## config.mk

```make
export PLATFORM = ihp-sg13g2
export DESIGN_NAME = pipe_hazard_ctrl
export DESIGN_NICKNAME = d
export VERILOG_FILES = /design/src/rtl/pipe_hazard_ctrl_pkg.sv /design/src/rtl/pipe_hazard_ctrl_sat_counter.sv /design/src/rtl/pipe_hazard_ctrl.sv
export SDC_FILE = /design/constraint.sdc
export NUM_CORES = 1
export LEC_CHECK = 0
export BUFFER_PORTS_ARGS = -buffer_cell sg13g2_buf_2
export CELL_PAD_IN_SITES_DETAIL_PLACEMENT = 1
export CELL_PAD_IN_SITES_GLOBAL_PLACEMENT = 2
export CORE_MARGIN = 20
export CORE_UTILIZATION = 36
export CTS_CLUSTER_DIAMETER = 50
export DETAILED_ROUTE_END_ITERATION = 7
export PLACE_DENSITY = 0.92
export SYNTH_ARGS = -nofsm -noshare
export SYNTH_HDL_FRONTEND = slang
export SYNTH_SLANG_ARGS = --single-unit
```

## constraint.sdc

```tcl
create_clock -name clk -period 2.4 [get_ports clk]
set_clock_uncertainty 0.05 [all_clocks]
set_input_delay 0.48 -clock clk [delete_from_list [all_inputs] [get_ports clk]]
set_output_delay 0.48 -clock clk [all_outputs]
set_load 0.005 [all_outputs]
```

## src/rtl/pipe_hazard_ctrl_pkg.sv

```systemverilog
// rtl/pipe_hazard_ctrl_pkg.sv - shared types and constants for the pipeline hazard controller
package pipe_hazard_ctrl_pkg;

    localparam int REG_ADDR_W_DEF = 5;

    localparam logic CTRL_ENABLE  = 1'b1;
    localparam logic CTRL_DISABLE = 1'b0;

    typedef enum logic [1:0] {
        ST_RUN      = 2'd0,
        ST_MEM_WAIT = 2'd1,
        ST_ERR      = 2'd2
    } hz_state_e;

endpackage

```

## src/rtl/pipe_hazard_ctrl_sat_counter.sv

```systemverilog
// rtl/pipe_hazard_ctrl_sat_counter.sv - saturating event counter
module sat_counter #(
    parameter int CNT_W = 16
) (
    input  logic             clk,
    input  logic             rst,
    input  logic             inc,
    output logic [CNT_W-1:0] count
);

    always_ff @(posedge clk or negedge rst) begin
        if (!rst) begin
            count <= '0;
        end else if (inc && (count != '1)) begin
            count <= count + 1'b1;
        end
    end

endmodule

```

## src/rtl/pipe_hazard_ctrl.sv

```systemverilog
// rtl/pipe_hazard_ctrl.sv - load-use/branch hazard and data-memory wait controller
module pipe_hazard_ctrl
    import pipe_hazard_ctrl_pkg::*;
#(
    parameter int REG_ADDR_W  = REG_ADDR_W_DEF,
    parameter int MEM_TIMEOUT = 255,
    parameter int CNT_W       = 16
) (
    input  logic                  clk,
    input  logic                  rst,
    input  logic [REG_ADDR_W-1:0] id_rs1_addr,
    input  logic [REG_ADDR_W-1:0] id_rs2_addr,
    input  logic                  id_rs1_used,
    input  logic                  id_rs2_used,
    input  logic [REG_ADDR_W-1:0] exe_wr_addr,
    input  logic                  exe_wr_en,
    input  logic                  exe_DM_read,
    input  logic                  exe_branch_taken,
    input  logic                  mem_DM_read,
    input  logic                  mem_DM_write,
    input  logic                  dm_ready,
    output logic                  dm_req,
    output logic                  pc_stall,
    output logic                  if_id_stall,
    output logic                  if_id_flush,
    output logic                  id_exe_stall,
    output logic                  id_exe_flush,
    output logic                  exe_mem_stall,
    output logic                  mem_wb_bubble,
    output logic                  pc_sel_branch,
    output logic                  mem_err,
    output logic                  halted,
    output logic [CNT_W-1:0]      stall_cnt,
    output logic [CNT_W-1:0]      flush_cnt
);

    localparam int WAIT_W = $clog2(MEM_TIMEOUT + 1);

    hz_state_e         state, state_nxt;
    logic [WAIT_W-1:0] wait_cnt, wait_cnt_nxt;
    logic              mem_err_nxt;

    logic mem_acc, in_err, mem_freeze, hold;
    logic rs1_hit, rs2_hit, load_use, take_branch, lu_stall;

    always_comb begin
        mem_acc     = mem_DM_read | mem_DM_write;
        in_err      = (state == ST_ERR);
        mem_freeze  = mem_acc & ~dm_ready & ~in_err;
        hold        = in_err | mem_freeze;
        // r0 is a writable GPR on this core, so it takes part in the match
        rs1_hit     = id_rs1_used & (id_rs1_addr == exe_wr_addr);
        rs2_hit     = id_rs2_used & (id_rs2_addr == exe_wr_addr);
        load_use    = exe_DM_read & exe_wr_en & (rs1_hit | rs2_hit);
        take_branch = exe_branch_taken & ~hold;
        // a taken branch flushes the dependent instruction, so no stall is needed
        lu_stall    = load_use & ~hold & ~exe_branch_taken;
    end

    assign dm_req        = mem_acc & ~in_err;
    assign pc_stall      = hold | lu_stall;
    assign if_id_stall   = hold | lu_stall;
    assign id_exe_stall  = hold;
    assign exe_mem_stall = hold;
    assign mem_wb_bubble = hold;
    assign if_id_flush   = take_branch;
    assign id_exe_flush  = take_branch | lu_stall;
    assign pc_sel_branch = take_branch;
    assign halted        = in_err;

    always_comb begin
        state_nxt    = state;
        wait_cnt_nxt = wait_cnt;
        mem_err_nxt  = mem_err;
        case (state)
            ST_RUN: begin
                if (mem_freeze) begin
                    state_nxt    = ST_MEM_WAIT;
                    wait_cnt_nxt = WAIT_W'(1);
                end
            end
            ST_MEM_WAIT: begin
                // leaving on a dropped request too keeps a withdrawn access from wedging the core
                if (!mem_freeze) begin
                    state_nxt    = ST_RUN;
                    wait_cnt_nxt = '0;
                end else if (wait_cnt == WAIT_W'(MEM_TIMEOUT)) begin
                    state_nxt   = ST_ERR;
                    mem_err_nxt = CTRL_ENABLE;
                end else begin
                    wait_cnt_nxt = wait_cnt + 1'b1;
                end
            end
            ST_ERR: begin
                state_nxt = ST_ERR;
            end
            default: begin
                state_nxt    = ST_RUN;
                wait_cnt_nxt = '0;
            end
        endcase
    end

    always_ff @(posedge clk or negedge rst) begin
        if (!rst) begin
            state    <= ST_RUN;
            wait_cnt <= '0;
            mem_err  <= CTRL_DISABLE;
        end else begin
            state    <= state_nxt;
            wait_cnt <= wait_cnt_nxt;
            mem_err  <= mem_err_nxt;
        end
    end

    sat_counter #(.CNT_W(CNT_W)) u_stall_cnt (
        .clk   (clk),
        .rst   (rst),
        .inc   (pc_stall),
        .count (stall_cnt)
    );

    sat_counter #(.CNT_W(CNT_W)) u_flush_cnt (
        .clk   (clk),
        .rst   (rst),
        .inc   (pc_sel_branch),
        .count (flush_cnt)
    );

endmodule

```

==> results of run 1 <==
state kept, by name (all words and copies together), names as in the netlist:
register	cells
mem_err	1
u_flush_cnt.count	16
state	2
wait_cnt	8
u_stall_cnt.count	16
power groups by stage:
stage / Clock [mW] / Combinational, mW / Sequential (mW)
finish: 0.304 / 0.306 / 1.23
global route: 0.344 / 0.344 / 1.25
CTS: 0.315 / 0.317 / 1.23
detailed placement: 0 / 0.318 / 1.24
global placement: 0 / 0.299 / 1.24
floorplan: 0 / 0.152 / 1.22
cells in the final DEF, fill, tap and decap left out:
| cell | instances |
|---|---|
| buf_2 | 67 |
| dfrbpq_1 | 43 |
| inv_1 | 25 |
| nand2_1 | 23 |
| xor2_1 | 19 |
| o21ai_1 | 18 |
| nor2_1 | 14 |
| mux2_1 | 10 |
| nand3_1 | 10 |
| buf_1 | 10 |
| xnor2_1 | 9 |
| nor3_1 | 9 |
| nand4_1 | 9 |
| buf_4 | 9 |
| nor4_1 | 7 |
| and3_1 | 7 |
| and2_1 | 6 |
| and4_1 | 6 |
| a21oi_1 | 6 |
| nand2b_1 | 5 |
| nand3b_1 | 3 |
| a22oi_1 | 3 |
| nor2b_1 | 3 |
| a221oi_1 | 2 |
| inv_4 | 1 |
| or2_1 | 1 |
| and2_2 | 1 |
| a21o_1 | 1 |
| or3_1 | 1 |
| or4_1 | 1 |
cell type report:
cell class / count / area share [%]
Clock buffer: 9 / 2.64
Clock inverter: 5 / 0.550
Sequential cell: 43 / 42.6
Multi-Input combinational cell: 174 / 38.1
Inverter: 21 / 2.42
Timing Repair Buffer: 77 / 13.8
layer usage:
| metal | GRT usage, % | part of all wire, % | vias to the layer above |
|---|---|---|---|
| Metal5 | 0 | 0 | - |
| Metal4 | 0 | 0.65 | 0 |
| Metal3 | 7.99 | 38 | 13 |
| Metal2 | 16.2 | 61 | 894 |
| Metal1 | - | - | 1044 |
worst register-to-register path, stage delays in order, from the launching register on:
cell and delay [ns]:
dfrbpq_1 0.30, inv_4 0.08, a221oi_1 0.36, and3_1 0.27
buf_1 0.14, nand4_1 0.18, mux2_1 0.17
worst paths after layout:
path | end
setup / recovery | if_id_stall
hold / removal | u_flush_cnt.count[4]
setup reg to reg | u_flush_cnt.count[14]
hold reg to reg | u_flush_cnt.count[4]
max in group asynchronous | u_stall_cnt.count[3]
min in group asynchronous | u_flush_cnt.count[5]
cell families after synthesis:
group           count (synthesis)  share of synthesized area (%)
simple gates                  106                           23.8
flops                          43                           49.9
xor+xnor                       28                           9.63
compound gates                 30                           6.92
mux                            10                           4.30
buf+inv                        31                           5.46
synthesized netlist by cell type (all sizes together), types with 6 or more instances:
library cell and number:
a21oi 6, nor2 14, and2 7, nor4 7, nand4 9, nand2 23, mux2 10, o21ai 18
nand3 10, buf 10, nor3 9, inv 21, and3 7, dfrbpq 43, and4 6, xnor2 9
xor2 19
==> results.sh, run 1 <==
export IMPL_postLayoutSetupSlackWorst_ns=0.564
export IMPL_finalNetCount=351
export IMPL_drt_metal2_wl_um=5480
export IMPL_family_with_the_most_delay_on_the_worst_path="buffers and inverters"
export IMPL_post_place_ws_ns=0.446
export IMPL_netlist_area_um2=4220
export IMPL_clk_latency_ns=0.23
export IMPL_metal4_wl_post_dr_um=58
export IMPL_clk_transition_reported_paths_ns=0.04
export IMPL_leakagePower_nw=372
export IMPL_setup_worst_path_start="exe_wr_addr[4]"
export IMPL_tightestPinTransition_ns=0.402
export IMPL_postSynthCellCount=248
export IMPL_pwr_share_seq_pct=66.8
export IMPL_cts_repair_timing_setup_buffer_count=0
export IMPL_cp_depth=6
export IMPL_hold_path_cell_count=1
export IMPL_initial_core_util_pct=38.3
export IMPL_cts_resized=0
export IMPL_layout_area_overhead_vs_synth_pct=17.2
export IMPL_post_route_util_pct=44.9
export IMPL_number_of_unique_standard_cell_types_used_by_synthesis=30
export IMPL_num_tap_cells=0
export IMPL_relative_max_transition_margin_pct=84.0
export IMPL_drv_fanout=0
export IMPL_avgSynthCellArea_um2=17.0
export IMPL_gp_congestion=0.509
export IMPL_detailedPlacementHpwl_um=7300
export IMPL_power_density_nw_per_um2=372
export IMPL_slew_viol_final=0
export IMPL_crit_fanout=4
export IMPL_cp_common_cell="buf_2"
export IMPL_num_antenna_cells=0
export IMPL_final_instance_count_excl_fill=329
export IMPL_fp_coreArea_um2=11000
export IMPL_aggregate_global_routing_overflow=0
export IMPL_dominant_cell_type_by_area_after_synthesis="dfrbpq_1"
export IMPL_synthesis_nets=273
export IMPL_synth_ff_latch_count=43
export IMPL_wire_per_inst_um=27.2
export IMPL_cts_hold_fix_buffers=0
export IMPL_worst_r2r_setup_slack_ns=0.73
export IMPL_arrival_time_at_the_worst_endpoint_ns=1.31
export IMPL_net_switching_power_uw=398
export IMPL_vdd_ir_drop_worst_uv=2180
export IMPL_ant_nets=0
export IMPL_detail_route_drc_violations=0
export IMPL_largest_net_degree_at_the_start_of_global_routing=9
export IMPL_floorplan_rows=27
export IMPL_synth_warnings=1
export IMPL_tritoncts="built"
export IMPL_first_global_vias=2102
export IMPL_die_height_um=148
export IMPL_hold_path_class="reg -> reg"
export IMPL_ios=68
export IMPL_power_share_switching_pct=21.7
export IMPL_cts_inserted_buffers=9
export IMPL_critical_path_reg2reg_startpoint="state[0]"
export IMPL_cts_sinks=43
export IMPL_cp_data_required_time_ns=1.87
export IMPL_clock_root_buffer="buf_4"
export IMPL_port_buffer_count=67
export IMPL_first_pass_iters=4
export IMPL_setup_violations=0
export IMPL_grt_setup_unrepaired="no"
export IMPL_startpoint_kind_of_the_worst_setup_timing_path="primary input"
export IMPL_route_detailed_vias_per_inst=5.93
export IMPL_layout_cell_area_non_filler_um2=4950
export IMPL_maxCapViolations=0
export IMPL_fin_worst_hold_slack_ns=0.245
export IMPL_vias=1951
export IMPL_final_period_utilization_pct=76.5
export IMPL_worstSetupPathType="in -> out"
export IMPL_finalWirelength_um=8940
export IMPL_finalHoldViolCount=0
export IMPL_synth_flop_cell="dfrbpq_1"
export IMPL_holdCritStartpoint="u_flush_cnt.count[4]"
export IMPL_p_comb_share_pct=16.6
export IMPL_worstSetupEndpointType="output port"
export IMPL_multi_input_comb_area_um2=1880
export IMPL_critPathSlowestCell="a221oi_1"
export IMPL_critical_path_cell_chain="buf_2 > xnor2_1 > and4_1 > a221oi_1 > inv_1 > buf_2"
export IMPL_timing_critical_path_buf_inv=3
export IMPL_clk_path_buf_depth=2
export IMPL_register_area_um2=2110
export IMPL_internal_pwr_total_mw=1.44
export IMPL_die_area_um2=22000
export IMPL_synth_seq_area_share_pct=49.9
export IMPL_groute_usage_overall_pct=5.79
export IMPL_fraction_of_layout_cells_with_a_size_suffix_above_1_pct=23.7
export IMPL_setup_total_negative_slack_ns=0
export IMPL_fillers=775
export IMPL_metal3WireLength_um=3400
export IMPL_placed_instance_count=315
export IMPL_run_status="finished clean"
export IMPL_p_total_mw=1.84
export IMPL_synth_top_cells_by_area="dfrbpq_1, xor2_1, mux2_1"
export IMPL_synth_top_cell_area_share_pct=49.9
export IMPL_placedInstanceArea_um2=4790
export IMPL_fmaxAchievable_mhz=545
export IMPL_critical_path_max_stage_delay_ns=0.26
export IMPL_r2r_worst_path_cells=6
export IMPL_number_of_antenna_violations_at_the_first_check_in_global_routing=0
export IMPL_h_tree_levels=3
export IMPL_die_x_um=148
export IMPL_grt_first_pass_wirelength_um=14300
export IMPL_final_period_minus_worst_setup_slack_ns=1.84
export IMPL_drt_first_iter_violations=48
export IMPL_clock_power_share_pct=16.5
(Power assumes the default switching activity.)
==> run 2: changes to the inputs <==
--- a/config.mk
+++ b/config.mk
@@ -9,10 +9,10 @@
 export CELL_PAD_IN_SITES_DETAIL_PLACEMENT = 1
 export CELL_PAD_IN_SITES_GLOBAL_PLACEMENT = 2
 export CORE_MARGIN = 20
-export CORE_UTILIZATION = 36
+export CORE_UTILIZATION = 31
 export CTS_CLUSTER_DIAMETER = 50
 export DETAILED_ROUTE_END_ITERATION = 7
-export PLACE_DENSITY = 0.92
+export PLACE_DENSITY = 0.85
 export SYNTH_ARGS = -nofsm -noshare
 export SYNTH_HDL_FRONTEND = slang
 export SYNTH_SLANG_ARGS = --single-unit
==> constraint.sdc (replaced) <==
create_clock -name clk -period 1.5 [get_ports clk]
set_clock_uncertainty 0.05 [all_clocks]
set_input_delay 0.3 -clock clk [delete_from_list [all_inputs] [get_ports clk]]
set_output_delay 0.3 -clock clk [all_outputs]
set_load 0.005 [all_outputs]
==> run 2 against run 1 <==
Via count rose by 4.1%. Sequential power rose by 59%. First-iteration DRC count rose by 54%. Worst setup slack got worse by 0.53 ns. Critical path depth rose by 2. Global-route usage fell by 0.78 points.
==> results.sh, run 2 (synthesis gave the netlist of run 1 again) <==
export IMPL_finalNetCount=372
export IMPL_ios=68
export IMPL_post_route_util_pct=39.7
export IMPL_groute_usage_overall_pct=5.02
export IMPL_arrival_time_at_the_worst_endpoint_ns=1.11
export IMPL_cp_data_required_time_ns=1.15
export IMPL_grt_setup_unrepaired="yes"
export IMPL_most_common_layout_cells="buf_2, dfrbpq_1, inv_1, buf_1, nand2_1"
export IMPL_grt_first_pass_wirelength_um=13700
export IMPL_metal4_wl_post_dr_um=160
export IMPL_worstSetupPathType="in -> out"
export IMPL_mostFrequentLayoutCell="buf_2"
export IMPL_layout_area_overhead_vs_synth_pct=24.0
export IMPL_die_x_um=157
export IMPL_drt_first_iter_violations=74
export IMPL_cts_sinks=43
export IMPL_setup_total_negative_slack_ns=0
export IMPL_postLayoutSetupSlackWorst_ns=0.0378
export IMPL_pwr_share_seq_pct=66.1
export IMPL_largest_net_degree_at_the_start_of_global_routing=9
export IMPL_die_area_um2=24500
export IMPL_hold_path_class="in -> async"
export IMPL_number_of_antenna_violations_at_the_first_check_in_global_routing=0
export IMPL_slew_viol_final=0
export IMPL_finalHoldViolCount=0
export IMPL_initial_core_util_pct=32.0
export IMPL_layout_cell_area_non_filler_um2=5230
export IMPL_gp_congestion=0.538
export IMPL_cts_hold_fix_buffers=0
export IMPL_first_pass_iters=4
export IMPL_r2r_worst_path_cells=9
export IMPL_clk_path_buf_depth=2
export IMPL_setup_violations=0
export IMPL_power_share_switching_pct=21.7
export IMPL_post_place_ws_ns=-0.0543
export IMPL_clock_power_share_pct=16.6
export IMPL_critPathSlowestCell="nor4_2"
export IMPL_die_height_um=157
export IMPL_final_instance_count_excl_fill=350
export IMPL_reg2reg_to="u_stall_cnt.count[10]"
export IMPL_critical_path_reg2reg_startpoint="state[0]"
export IMPL_fin_worst_hold_slack_ns=0.238
export IMPL_worst_r2r_setup_slack_ns=0.18
export IMPL_ant_nets=0
export IMPL_route_detailed_vias_per_inst=5.80
export IMPL_detail_route_drc_violations=0
export IMPL_clk_latency_ns=0.23
export IMPL_relative_max_transition_margin_pct=87.2
export IMPL_leakagePower_nw=496
export IMPL_final_period_minus_worst_setup_slack_ns=1.46
export IMPL_drt_metal2_wl_um=5260
export IMPL_fraction_of_layout_cells_with_a_size_suffix_above_1_pct=25.7
export IMPL_tightestPinTransition_ns=0.321
export IMPL_wire_per_inst_um=26.1
export IMPL_critical_path_max_stage_delay_ns=0.17
export IMPL_registers_with_the_most_flip_flops="u_flush_cnt.count x16, u_stall_cnt.count x16, wait_cnt x8"
export IMPL_p_total_mw=2.97
export IMPL_fp_coreArea_um2=13200
export IMPL_final_period_utilization_pct=97.5
export IMPL_worstSetupEndpointType="output port"
export IMPL_vias=2031
export IMPL_vdd_ir_drop_worst_uv=4300
export IMPL_clock_root_buffer="buf_4"
export IMPL_port_buffer_count=67
export IMPL_metal3WireLength_um=3700
export IMPL_num_tap_cells=0
export IMPL_tritoncts="built"
export IMPL_finalWirelength_um=9130
export IMPL_internal_pwr_total_mw=2.33
export IMPL_first_global_vias=2145
export IMPL_run_status="finished clean"
export IMPL_num_antenna_cells=0
export IMPL_maxCapViolations=0
export IMPL_fmaxAchievable_mhz=684
export IMPL_aggregate_global_routing_overflow=0
export IMPL_clk_transition_reported_paths_ns=0.04
export IMPL_critical_path_cell_chain="buf_16 > xor2_1 > nor4_2 > buf_1 > a22oi_1 > o21ai_1 > nor2b_2 > buf_2"
export IMPL_h_tree_levels=3
export IMPL_cts_inserted_buffers=9
export IMPL_p_comb_share_pct=17.3
export IMPL_drv_fanout=0
export IMPL_detailedPlacementHpwl_um=7230
export IMPL_crit_fanout=2
export IMPL_power_density_nw_per_um2=568
export IMPL_net_switching_power_uw=643
export IMPL_startpoint_kind_of_the_worst_setup_timing_path="primary input"
export IMPL_placed_instance_count=328
export IMPL_placedInstanceArea_um2=4910
export IMPL_floorplan_rows=30
## run 2: changes by cell type in the layout (fill, tap and decap cells not counted), sizes merged
cell	delta
buf	+21
## run 2: power groups by stage
stage | Sequential [mW] | Combinational, mW | Clock (mW)
floorplan | 1.95 | 0.244 | 0
global placement | 1.98 | 0.484 | 0
detailed placement | 1.98 | 0.505 | 0
CTS | 1.97 | 0.506 | 0.512
global route | 1.98 | 0.571 | 0.553
finish | 1.96 | 0.514 | 0.495
## run 2: worst max-delay path by stage
stage,startpoint,endpoint,slack (ns),cells past startpoint
2_1_floorplan,mem_DM_read,u_flush_cnt.count[14],0.06,6
3_3_place_gp,exe_wr_addr[2],u_stall_cnt.count[11],-0.01,7
3_5_place_dp,exe_wr_addr[2],u_stall_cnt.count[4],-0.05,7
4_1_cts,exe_wr_addr[2],id_exe_flush,0.01,8
5_1_grt,id_rs1_addr[3],id_exe_flush,-0.05,8
6_report,id_rs1_addr[3],id_exe_flush,0.04,8
## run 2: layout make-up
cell class                      instances  area (um2)
Clock buffer                            9         131
Clock inverter                          5        27.2
Fill cell                             924        7940
Inverter                               21         122
Multi-Input combinational cell        174        1910
Sequential cell                        43        2110
Timing Repair Buffer                   98         936
## run 2: layer usage
layer   share of wire, %  GRT usage (%)
Metal2                58           13.2
Metal3                41           7.56
Metal4               1.8              0
Metal5                 0              0
## run 2: worst max-delay path, delay by kind of cell
| family | cells | cell delay [ns] |
|---|---|---|
| AO/OA/AOI/OAI | 2 | 0.17 |
| XOR/XNOR | 1 | 0.11 |
| AND/OR/NAND/NOR | 2 | 0.29 |
| buffers and inverters | 3 | 0.24 |
## run 2: repair_timing
item	4_1_cts	5_1_grt
gates resized for setup	1	9
setup endpoints to repair	2	3
setup buffers	1	7
pin swaps	0	7
==> run 3: changes to the inputs <==
--- a/config.mk
+++ b/config.mk
@@ -13,6 +13,7 @@
 export CTS_CLUSTER_DIAMETER = 50
 export DETAILED_ROUTE_END_ITERATION = 7
 export PLACE_DENSITY = 0.85
+export RECOVER_POWER = 50
 export SYNTH_ARGS = -nofsm -noshare
 export SYNTH_HDL_FRONTEND = slang
 export SYNTH_SLANG_ARGS = --single-unit
==> constraint.sdc (replaced) <==
create_clock -name clk -period 1.19 [get_ports clk]
set_clock_uncertainty 0.05 [all_clocks]
set_input_delay 0.238 -clock clk [delete_from_list [all_inputs] [get_ports clk]]
set_output_delay 0.238 -clock clk [all_outputs]
set_load 0.005 [all_outputs]
==> run 3 against run 2 <==
The flow now finishes with violations (setup timing). Non-clock buffer count rose by 53. Final area is 12% higher. First-iteration DRC count increased by 24%. Routed wire length rose by 11%. Sequential power grew 22%. Power is 32% higher. Worst setup slack lost 0.18 ns. Hold slack worse by 0.0018 ns. Count of clock-buffer cells in the layout did not move. Sequential cell count stayed put. Largest power group unchanged.
==> results.sh, run 3 (synthesis gave the netlist of run 1 again) <==
export IMPL_clk_latency_ns=0.23
export IMPL_cts_inserted_buffers=9
export IMPL_hold_path_class="in -> async"
export IMPL_metal4_wl_post_dr_um=239
export IMPL_arrival_time_at_the_worst_endpoint_ns=1.40
export IMPL_worstSetupPathType="in -> reg"
export IMPL_setup_worst_path_start="exe_wr_addr[4]"
export IMPL_finalWirelength_um=10100
export IMPL_fp_coreArea_um2=13200
export IMPL_port_buffer_count=67
export IMPL_maxCapViolations=0
export IMPL_die_area_um2=24500
export IMPL_number_of_antenna_violations_at_the_first_check_in_global_routing=0
export IMPL_startpoint_kind_of_the_worst_setup_timing_path="primary input"
export IMPL_die_height_um=157
export IMPL_registers_with_the_most_flip_flops="u_flush_cnt.count x16, u_stall_cnt.count x16, wait_cnt x8"
export IMPL_worst_setup_path_endpoint="u_stall_cnt.count[12]"
export IMPL_clk_path_buf_depth=2
export IMPL_clock_root_buffer="buf_4"
export IMPL_r2r_worst_path_cells=8
export IMPL_gp_congestion=0.508
export IMPL_metal3WireLength_um=3790
export IMPL_detailedPlacementHpwl_um=7930
export IMPL_finalHoldViolCount=0
export IMPL_vias=2254
export IMPL_cts_hold_fix_buffers=0
export IMPL_violations_in_the_final_reports="setup timing"
export IMPL_power_density_nw_per_um2=667
export IMPL_vdd_ir_drop_worst_uv=6240
export IMPL_leakagePower_nw=446
export IMPL_ant_nets=0
export IMPL_fmaxAchievable_mhz=749
export IMPL_route_detailed_vias_per_inst=5.59
export IMPL_cp_data_required_time_ns=1.25
export IMPL_grt_first_pass_wirelength_um=16000
export IMPL_critical_path_reg2reg_startpoint="state[0]"
export IMPL_run_status="finished with violations"
export IMPL_final_period_utilization_pct=112
export IMPL_setup_total_negative_slack_ns=-1.76
export IMPL_drv_fanout=0
export IMPL_postLayoutSetupSlackWorst_ns=-0.144
export IMPL_reg2reg_to="u_flush_cnt.count[14]"
export IMPL_worstSetupEndpointType="register"
export IMPL_most_common_layout_cells="buf_1, buf_2, dfrbpq_1"
export IMPL_layout_area_overhead_vs_synth_pct=39.3
export IMPL_mostFrequentLayoutCell="buf_1"
export IMPL_cp_common_cell="buf_2"
export IMPL_ios=68
export IMPL_drt_first_iter_violations=92
export IMPL_crit_fanout=8
export IMPL_critical_path_cell_chain="buf_2 > xor2_1 > nor4_1 > a221oi_1 > buf_1 > buf_2 > buf_8 > nor3_1 > mux2_1"
export IMPL_relative_max_transition_margin_pct=90.7
export IMPL_first_pass_iters=4
export IMPL_setup_violations=29
export IMPL_worst_r2r_setup_slack_ns=-0.08
export IMPL_groute_usage_overall_pct=5.81
export IMPL_tritoncts="built"
export IMPL_tightestPinTransition_ns=0.233
export IMPL_fraction_of_layout_cells_with_a_size_suffix_above_1_pct=29.0
export IMPL_grt_setup_unrepaired="yes"
export IMPL_aggregate_global_routing_overflow=0
export IMPL_post_place_ws_ns=-0.330
export IMPL_drt_metal2_wl_um=6090
export IMPL_wire_per_inst_um=25.1
export IMPL_cts_sinks=43
export IMPL_first_global_vias=2420
export IMPL_floorplan_rows=30
export IMPL_die_x_um=157
export IMPL_h_tree_levels=3
export IMPL_largest_net_degree_at_the_start_of_global_routing=9
export IMPL_critical_path_max_stage_delay_ns=0.19
export IMPL_num_tap_cells=0
export IMPL_initial_core_util_pct=32.0
export IMPL_num_antenna_cells=0
export IMPL_fillers=954
export IMPL_clk_transition_reported_paths_ns=0.05
export IMPL_detail_route_drc_violations=0
export IMPL_final_period_minus_worst_setup_slack_ns=1.33
export IMPL_slew_viol_final=0
export IMPL_critPathSlowestCell="nor4_1"
export IMPL_finalNetCount=425
==> run 3: timing repair <==
action	in CTS	in global routing
pin swaps	13	6
setup buffers	8	7
gates resized for setup	23	13
endpoints found under the setup margin	29	39
==> run 3: worst min path at each step <==
stage,startpoint,end,slack [ns],cells past startpoint
2_1_floorplan,mem_err,mem_err,0.22,1
6_report,rst,u_flush_cnt.count[2],0.24,1
3_3_place_gp,mem_err,mem_err,0.24,1
3_5_place_dp,mem_err,mem_err,0.24,1
5_1_grt,rst,u_flush_cnt.count[2],0.26,1
4_1_cts,rst,u_flush_cnt.count[2],0.18,1
==> run 3: per-stage QoR <==
stage                     hold WS (ns)  std cells  cell area, um2  utilization (%)  power [mW]
final                            0.236        403            5880             44.6        3.92
after global placement           0.241        378            5340             40.5        3.22
after floorplan                  0.221        248            4310                -        2.79
after global routing             0.259        403            5880             44.6        4.12
after detailed placement         0.241        378            5340             40.5        3.25
after CTS                        0.181        400            5780             43.8        3.94
==> run 3: final cells by class <==
class | instances | area, um2 | area share, %
sequential | 43 | 2120 | 36.0
multi-input combinational | 174 | 2010 | 34.2
timing repair buffer | 151 | 1470 | 25.0
clock buffer | 9 | 131 | 2.22
inverter | 21 | 122 | 2.07
clock inverter | 5 | 27.2 | 0.463
==> run 3: per-layer routing <==
metal	GRT usage (%)	share of wire, %	vias to the layer above
Metal3	8.04	37	30
Metal1	-	-	1198
Metal2	16.2	60	1026
Metal5	0	0	-
Metal4	0	2.4	0
==> run 3: power by group <==
part / switching, mW / internal, mW
clock: 0.335 / 0.291
sequential: 0.103 / 2.29
combinational: 0.450 / 0.450
==> run 3: critical path, delay by kind of cell <==
| kind | cells | cell delay, ns |
|---|---|---|
| XOR/XNOR | 1 | 0.13 |
| buffers and inverters | 4 | 0.35 |
| AO/OA/AOI/OAI | 1 | 0.15 |
| multiplexers | 1 | 0.19 |
| AND/OR/NAND/NOR | 2 | 0.34 |
